$ cat src/rtl/mem_arbiter.sv
// Two-port round-robin arbiter in front of a single-port memory.
// Port 0 is instruction fetch, port 1 is load/store; one access per three cycles.
module mem_arbiter #(
  parameter int N = 10,
  parameter int M = 16
) (
  input  logic         clk,
  input  logic         rst_n,
  input  logic         req0,
  input  logic         req1,
  input  logic         we0,
  input  logic         we1,
  input  logic [N-1:0] addr0,
  input  logic [N-1:0] addr1,
  input  logic [M-1:0] wdata0,
  input  logic [M-1:0] wdata1,
  output logic         ack0,
  output logic         ack1,
  output logic [M-1:0] rdata0,
  output logic [M-1:0] rdata1,
  output logic         mem_we,
  output logic [N-1:0] mem_addr,
  output logic [M-1:0] mem_wdata,
  input  logic [M-1:0] mem_rdata,
  output logic         busy
);

  typedef enum logic [1:0] {IDLE, ACCESS, RESP} state_e;

  state_e       state_q, state_d;
  logic         grant_q, grant_d;
  logic         last_q, last_d;
  logic         mem_we_q, mem_we_d;
  logic [N-1:0] mem_addr_q, mem_addr_d;
  logic [M-1:0] mem_wdata_q, mem_wdata_d;
  logic [M-1:0] rdata0_q, rdata0_d;
  logic [M-1:0] rdata1_q, rdata1_d;
  logic         pick;

  // Under contention the port that was not served last wins.
  assign pick = (req0 && req1) ? ~last_q : req1;

  always_ff @(posedge clk or negedge rst_n) begin
    if (!rst_n) begin
      state_q     <= IDLE;
      grant_q     <= 1'b0;
      last_q      <= 1'b1;
      mem_we_q    <= 1'b0;
      mem_addr_q  <= '0;
      mem_wdata_q <= '0;
      rdata0_q    <= '0;
      rdata1_q    <= '0;
    end else begin
      state_q     <= state_d;
      grant_q     <= grant_d;
      last_q      <= last_d;
      mem_we_q    <= mem_we_d;
      mem_addr_q  <= mem_addr_d;
      mem_wdata_q <= mem_wdata_d;
      rdata0_q    <= rdata0_d;
      rdata1_q    <= rdata1_d;
    end
  end

  always_comb begin
    state_d     = state_q;
    grant_d     = grant_q;
    last_d      = last_q;
    mem_we_d    = mem_we_q;
    mem_addr_d  = mem_addr_q;
    mem_wdata_d = mem_wdata_q;
    rdata0_d    = rdata0_q;
    rdata1_d    = rdata1_q;
    unique case (state_q)
      IDLE: begin
        if (req0 || req1) begin
          grant_d     = pick;
          last_d      = pick;
          mem_addr_d  = pick ? addr1  : addr0;
          mem_we_d    = pick ? we1    : we0;
          mem_wdata_d = pick ? wdata1 : wdata0;
          state_d     = ACCESS;
        end
      end
      ACCESS: begin
        if (!mem_we_q) begin
          if (grant_q) rdata1_d = mem_rdata;
          else         rdata0_d = mem_rdata;
        end
        mem_we_d = 1'b0;
        state_d  = RESP;
      end
      RESP:    state_d = IDLE;
      default: state_d = IDLE;
    endcase
  end

  always_comb begin
    ack0 = (state_q == RESP) && !grant_q;
    ack1 = (state_q == RESP) &&  grant_q;
    busy = (state_q != IDLE);
  end

  assign mem_we    = mem_we_q;
  assign mem_addr  = mem_addr_q;
  assign mem_wdata = mem_wdata_q;
  assign rdata0    = rdata0_q;
  assign rdata1    = rdata1_q;

endmodule
$ cat config.mk
export PLATFORM = asap7
export DESIGN_NAME = mem_arbiter
export DESIGN_NICKNAME = d
export VERILOG_FILES = /design/src/rtl/mem_arbiter.sv
export SDC_FILE = /design/constraint.sdc
export NUM_CORES = 1
export LEC_CHECK = 0
export ABC_AREA = 1
export BUFFER_PORTS_ARGS = -buffer_cell BUFx3_ASAP7_75t_R
export CAP_MARGIN = 25
export CORE_UTILIZATION = 48
export CORNER = BC
export CTS_BUF_LIST = BUFx16f_ASAP7_75t_R
export CTS_CLUSTER_DIAMETER = 5
export DETAILED_ROUTE_END_ITERATION = 12
export GPL_TIMING_DRIVEN = 0
export PLACE_DENSITY = 0.82
export SYNTH_ARGS = -nofsm -noshare
export SYNTH_HDL_FRONTEND = slang
export SYNTH_SLANG_ARGS = --single-unit
export TNS_END_PERCENT = 1
$ cat constraint.sdc
# times in ps, capacitances in fF
create_clock -name clk -period 160 [get_ports clk]
set_input_delay 8 -clock clk [delete_from_list [all_inputs] [get_ports clk]]
set_output_delay 8 -clock clk [all_outputs]
set_load 1 [all_outputs]
# After elaboration in Yosys (flattened, before gate mapping)
# Index checks and enable logic that the tools add are counted.
# op_classes
n_eq_ne,3
n_mux,8
bitwise_logic,3
reduce_logical,12
# ops
operator,count
$mux 16,1
$mux 10,1
$reduce_and 3->1,2
$pmux 2 s2,1
$reduce_and 2->1,2
$reduce_bool 2->1,2
$logic_and 1x1->1,3
$mux 1,3
$not 1->1,3
$eq 2x1->1 const B,1
$eq 2x2->1 const B,1
$logic_not 2->1,1
$mux 2,1
$ne 2x2->1 const B,1
$pmux 1 s2,1
$logic_not 1->1,1
$logic_or 1x1->1,1
# word_totals
reg_bits,63

# Depth between registers and ports, before layout
# Gate-level depths: netlist of run 1.
# logic_depth
ltp_word,5
ltp_mapped,7

# Least setup slack after synthesis of run 1
# OpenSTA, ideal clock, no wires.
# synth_path
kind,flip-flop to flip-flop
from,reg state_q[1]
to,"reg rdata0_q[10], in the netlist rdata0[10]"
setup_time_ps,15.0
arrival_ps,143.0
required_time_ps,145.0
path_slack_ps,1.9
path_stages_with_launch,7
synth_period_minus_slack_ps,158.1
path_cell_list,DFFASRHQNx1 INVx2 NOR2x2 NAND2x2 BUFx4f NOR3x1 NOR2x1
# synth_via
elab_chain_cells,2
# synth_rtl
element,line_no,text
from (decl),30,"state_e state_q, state_d;"
from (signal assigned),54,state_q <= state_d;
$eq 2x1->1,74,unique case (state_q)
$reduce_and 3->1 (no source line),-,
to (signal assigned),60,rdata0_q <= rdata0_d;
to (decl),36,"logic [M-1:0] rdata0_q, rdata0_d;"
# No other way between the ends.
# A chain may end at the register's enable or synchronous reset.

# Final worst setup path of run 1
# layout_path
from,reg grant_q
to,out ack1
# layout_via
elab_chain_cells,1
# layout_rtl
element,line_no,text
from (decl),31,"logic grant_q, grant_d;"
from (signal assigned),55,grant_q <= grant_d;
$logic_and 1x1->1,100,ack1 = (state_q == RESP) && grant_q;
to (decl),18,"output logic ack1,"
# No other way between the ends.

==> run_results.csv, run 1 <==
group,metric,value,unit
power_and_ir_drop,powerDensity,53400,mW/mm²
timing,fin_crit_sh,101,%
routing,route.m4.wl,194,µm
power_and_ir_drop,ir_drop,0.0229,V
global_routing,first_global_vias,4784,
critical_path,critPathLaunchType,"flop",
critical_path,endpoint_kind,"output pin",
global_routing,grt_use_total,10.8,%
final_layout,seqCellArea,23.9,µm²
placed_design,place_area,72.2,µm²
timing,finalMaxSlewViolations,0,
clock_network,clkLatencyLatePin,36,ps
critical_path,worstPathArrival,153,ps
critical_path,path_cells,"BUFx6f > INVx6 > BUFx6f > AND3x1 > BUFx3",
clock_network,cts_tree,"built",
clock_network,cts_buffer_depth,2,
critical_path,reg2reg_slack,-0.4,ps
final_layout,fin_util,75.7,%
placed_design,dp_slack,-8.44,ps
final_layout,layout_common_cells,"BUFx3, BUFx2, INVx1",
final_layout,multi_input_area,25.1,µm²
final_layout,layout-drive-gt1-share,44.8,%
clock_network,htree_num_levels,3,
logic_synthesis,synthCells,401,
critical_path,worst_path_largest_cell_delay,41,ps
placed_design,dp_hpwl,932,µm
run,maxCapViolations,0,
final_layout,postLayoutCellArea,85.3,µm²
run_status,violations,"negative setup slack",
routing,m3_length,720,µm
final_layout,finalNetCount,796,
routing,highest_layer,"M5",
critical_path,critPathMaxFanout,8,
critical_path,reg2regPathDepth,6,
critical_path,r2r-end,"rdata0[11]",
logic_synthesis,yosys-top-cells-area,"DFFASRHQNx1, OAI21x1, NOR3x1",
routing,wl_per_cell,1.74,µm
critical_path,reg2reg_from,"state_q[1]",
timing,hold_ws,0.0143,ps
global_routing,grt_max_degree,64,
floorplan,dieArea,162,µm²
critical_path,crit_top_cell,"BUFx6f",
routing,drt_iter0_drc,18,
clock_network,cts_sinks,63,
placed_design,gp_congestion,0.569,
timing,tightest_slew,185,ps
clock_network,cts_root_buffer,"BUFx16f",
timing,hold_violations,0,
timing,rsz0062_at_grt,"yes",
logic_synthesis,ys_seq_elements,63,
timing,fin_worst_skew,2.53,ps
routing,drt_pass1_iterations,3,
timing,tns,-2.14,ps
routing,wl_m2,422,µm
critical_path,critical_path_class,"reg -> out",
logic_synthesis,seq_area_frac_synth,43.1,%
routing,avgViaCountPerCell,5.85,
floorplan,start_util,49.2,%
min_path,hp-class,"in -> async",
final_layout,area_delta_synth_final,53.8,%
logic_synthesis,postSynthAreaPerCell,0.138,µm²
logic_synthesis,syn_area,55.4,µm²
final_layout,final_common_cell,"BUFx3",
floorplan,core.rowCount,39,
floorplan,core_area,113,µm²
final_layout,n_antenna_cell,0,
floorplan,ios,136,
final_layout,fillerInstances,521,
routing,drt_wl_total,1.40,mm
global_routing,globalRouteOverflowTotal,0,
routing,ant_nets,0,
logic_synthesis,yosysWarnings,1,
run_status,status,"complete, but fails checks",
floorplan,fp.dieW,12.7,µm
floorplan,die_y,12.7,µm
power_and_ir_drop,cellLeakagePower,42.9,nW
routing,vias,4712,
global_routing,grt_pass1_wl,2.25,mm
timing,postLayoutSetupSlackWorst,-1.24,ps
critical_path,cp_slowest_cell,"DFFASRHQNx1",
timing,relSlewSlack,42.2,%
placed_design,port_buffers,135,
timing,setup_viol,4,
logic_synthesis,yosysTopAreaCellShare,43.1,%
routing,drc_errors,0,
timing,fmaxAchievable,6.20,GHz
critical_path,worstPathRequired,152,ps
timing,period_minus_slack,161,ps
clock_network,cts-buffers-inserted,9,
clock_network,clk_pin_slew,8,ps
logic_synthesis,ys_types,17,
logic_synthesis,yosys.area.top_type,"DFFASRHQNx1",
## layout make-up
class                      instances  area share [%]
buffer                            27            3.59
sequential                        63            28.0
tie                               63            3.23
inverter                          92            4.84
clock inverter                     7           0.598
clock buffer                       9            3.39
timing repair buffer             248            24.2
tap                               78            2.67
multi-input combinational        218            29.5
## sequential cells by signal, summed over array words and instances, names as in the netlist
name / count
state_q: 2
grant_q: 1
mem_we: 1
rdata1: 16
last_q: 1
rdata0: 16
mem_addr: 10
mem_wdata: 16
## metal layers
layer	track usage, %	vias to the layer above
M2	20.9	2495
M3	23.0	333
M1	-	1816
M5	3.59	0
M6	0	0
M7	0	-
M4	5.39	68
## worst max-delay path: cells and delay by family, from the launching register on
family / cells / cell delay (ps)
buffers and inverters: 4 / 56
flip-flops: 1 / 41
AND/OR/NAND/NOR: 1 / 18
## through the flow
step | total power, W | instances
floorplan | 0.00278 | 463
global placement | 0.00344 | 676
detailed placement | 0.00347 | 676
CTS | 0.00447 | 798
global route | 0.00471 | 805
finish | 0.00456 | 805
## worst max-delay path by stage
stage | start | to | slack, ps | cells past startpoint
2_1_floorplan | state_q[1] | rdata0[10] | 2 | 6
3_3_place_gp | state_q[1] | mem_wdata[7] | -7 | 4
3_5_place_dp | state_q[1] | rdata1[5] | -8 | 6
4_1_cts | grant_q | ack1 | -2 | 5
5_1_grt | state_q[1] | rdata0[10] | -6 | 6
6_report | grant_q | ack1 | -1 | 5
## synthesized netlist by cell type
master / n
NOR2x2: 3
BUFx6f: 1
NAND2x2: 2
BUFx3: 5
AND2x2: 27
OAI21x1: 83
NAND2x1: 3
AND3x1: 3
DFFASRHQNx1: 63
INVx1: 89
BUFx2: 15
AOI21x1: 33
NOR3x1: 32
TIEHIx1: 1
NOR2x1: 32
BUFx4f: 6
INVx2: 3
## cell families after synthesis
family / count (synthesis) / synth area share, %
other: 1 / 0.0789
DFF: 63 / 43.1
and+or+nand+nor: 102 / 20.8
AOI/OAI and AO/OA: 116 / 24.4
buffers and inverters: 119 / 11.6
## where the power goes
group	internal, W	switching [W]
Sequential	0.00106	0.000101
Clock	0.000530	0.000297
Combinational	0.00112	0.00144
Total	0.00272	0.00184
## timing repair
item | 4_1_cts | 5_1_grt
cloned | 3 | 3
hold endpoints to repair | 64 | 0
gates resized for setup | 34 | 17
setup buffers | 5 | 4
pin swaps | 30 | 4
endpoints found under the setup margin | 62 | 61
hold buffers | 98 | 0
(Power assumes the default switching activity.)
==> run 2: changes to the inputs <==
--- a/config.mk
+++ b/config.mk
@@ -8,7 +8,7 @@
 export ABC_AREA = 1
 export BUFFER_PORTS_ARGS = -buffer_cell BUFx3_ASAP7_75t_R
 export CAP_MARGIN = 25
-export CORE_UTILIZATION = 48
+export CORE_UTILIZATION = 50
 export CORNER = BC
 export CTS_BUF_LIST = BUFx16f_ASAP7_75t_R
 export CTS_CLUSTER_DIAMETER = 5
==> constraint.sdc (replaced) <==
# times in ps, capacitances in fF
create_clock -name clk -period 185 [get_ports clk]
set_input_delay 9.25 -clock clk [delete_from_list [all_inputs] [get_ports clk]]
set_output_delay 9.25 -clock clk [all_outputs]
set_load 1 [all_outputs]
==> run 2 against run 1 <==
Compared with the run above:
- the run now ends clean
- utilization is 0.86 points higher
- highest routed layer unchanged
- largest cell class unchanged
- flip-flop and latch count stayed put
- sequential power is 13% lower
- first-iteration DRC count rose to 4.4 times the previous value
- critical endpoint unchanged
- worst setup slack better by 7.5 ps
==> run_results.csv, run 2 (same netlist as run 1, synthesis figures left out) <==
group,metric,value,unit
clock_network,cts_buffer_depth,2,
timing,setup_viol,0,
power_and_ir_drop,switching_share,39.9,%
routing,wl_per_cell,1.68,µm
run,maxCapViolations,0,
routing,ant_nets,0,
timing,tightest_slew,150,ps
critical_path,r2r-end,"mem_addr[9]",
power_and_ir_drop,cellLeakagePower,40.0,nW
power_and_ir_drop,p_sw,0.00155,W
clock_network,cts_tree,"built",
timing,hold_ws,1.29,ps
critical_path,endpoint_kind,"output pin",
power_and_ir_drop,pwr-share-clk,17.3,%
timing,finalMaxSlewViolations,0,
timing,rsz0062_at_grt,"no",
timing,fin_worst_skew,2.66,ps
routing,drc_errors,0,
routing,drt_iter0_drc,80,
power_and_ir_drop,powerDensity,47100,mW/mm²
floorplan,core_area,107,µm²
timing,hold_violations,0,
timing,fin_crit_sh,96.6,%
clock_network,clk_pin_slew,8,ps
min_path,hold_path_end,"rdata0[7]",
floorplan,die_y,12.5,µm
final_layout,n_antenna_cell,0,
critical_path,critical_path_class,"reg -> out",
power_and_ir_drop,p_int,0.00233,W
clock_network,cts_root_buffer,"BUFx16f",
placed_design,dp_hpwl,937,µm
min_path,hold_start,"mem_rdata[7]",
timing,fmaxAchievable,5.59,GHz
placed_design,dp_slack,15.4,ps
power_and_ir_drop,ir_drop,0.0183,V
global_routing,grt_use_total,10.7,%
final_layout,final_common_cell,"BUFx3",
run_status,status,"finished, final reports clean",
critical_path,worstPathArrival,170,ps
final_layout,finalNetCount,778,
floorplan,dieArea,157,µm²
floorplan,fp.dieW,12.5,µm
critical_path,reg2reg_from,"state_q[1]",
timing,relSlewSlack,53.1,%
critical_path,reg2regPathDepth,7,
floorplan,core.rowCount,38,
routing,drt_pass1_iterations,3,
global_routing,globalRouteOverflowTotal,0,
critical_path,reg2reg_slack,6,ps
clock_network,cts-buffers-inserted,9,
routing,drt_wl_total,1.31,mm
placed_design,port_buffers,135,
final_layout,area_delta_synth_final,48.5,%
global_routing,first_global_vias,4630,
clock_network,cts_sinks,63,
floorplan,start_util,51.6,%
routing,vias,4479,
critical_path,critPathLaunchType,"flop",
timing,tns,0,ps
routing,avgViaCountPerCell,5.73,
min_path,hp-class,"in -> reg",
floorplan,ios,136,
global_routing,grt_pass1_wl,2.12,mm
power_and_ir_drop,combinationalPowerShare,56.6,%
critical_path,worstPathRequired,176,ps
global_routing,grt_max_degree,64,
timing,postLayoutSetupSlackWorst,6.23,ps
power_and_ir_drop,seqPwrFrac,26.0,%
min_path,min_path_cells,4,
final_layout,layout_common_cells,"BUFx3, BUFx2, INVx1",
final_layout,layout-drive-gt1-share,43.1,%
clock_network,htree_num_levels,3,
critical_path,critPathMaxFanout,10,
placed_design,gp_congestion,0.546,
timing,period_minus_slack,179,ps
clock_network,clkLatencyLatePin,36,ps
run 2: cell count changes in the layout (fill, tap and decap cells not counted), sizes merged:
cell | before | now
INV | 99 | 96
BUF | 284 | 266
run 2: critical path: stages, from the launching register on:
cell and delay, ps:
DFFASRHQNx1 37, BUFx3 22, INVx3 15, BUFx6f 21
AND3x1 21, BUFx3 13
run 2: final cells by class:
cell class / count / area (µm²)
Buffer: 27 / 2.45
Clock buffer: 9 / 2.89
Clock inverter: 4 / 0.219
Fill cell: 504 / 25.2
Inverter: 92 / 4.08
Multi-Input combinational cell: 218 / 25.1
Sequential cell: 63 / 23.9
Tap cell: 76 / 2.22
Tie cell: 63 / 2.76
Timing Repair Buffer: 230 / 18.8
run 2: what timing repair did:
| item | 4_1_cts | 5_1_grt |
|---|---|---|
| resized for setup | 3 | 1 |
| setup buffers | 2 | 0 |
| endpoints found under the hold margin | 67 | 0 |
| hold buffers | 93 | 0 |
| setup endpoints to repair | 2 | 1 |
| pin swaps | 1 | 0 |
run 2: worst max path at each step:
stage / slack (ps) / end / depth (start not counted) / from
after floorplan: 27 / rdata0[10] / 6 / state_q[1]
final: 6 / ack1 / 5 / grant_q
after global routing: 0.5 / ack1 / 5 / grant_q
after detailed placement: 15 / last_q / 4 / state_q[1]
after global placement: 16 / grant_q / 4 / state_q[1]
after CTS: 0.9 / ack1 / 5 / grant_q
run 2: per-layer routing:
metal	up-vias	wire (µm)	GRT usage, %
M7	-	0	0
M6	0	0	0
M5	0	54	3.02
M4	63	187	5.96
M3	276	662	22.4
M2	2363	406	21.0
M1	1777	-	-
run 2: metrics by stage:
step,instances,power [W],util (%),cell area (µm²)
2_1_floorplan,463,0.00240,-,58.2
3_3_place_gp,674,0.00297,67.2,72.2
3_5_place_dp,674,0.00300,67.2,72.2
4_1_cts,782,0.00388,76.6,82.3
5_1_grt,782,0.00401,76.6,82.3
6_report,782,0.00388,76.6,82.3
run 2: power by group through the flow:
stage | logic [W] | clock network [W] | registers, W
floorplan | 0.00140 | 0 | 0.00101
global placement | 0.00196 | 0 | 0.00101
detailed placement | 0.00199 | 0 | 0.00102
CTS | 0.00220 | 0.000675 | 0.00101
global route | 0.00230 | 0.000693 | 0.00102
finish | 0.00220 | 0.000672 | 0.00101
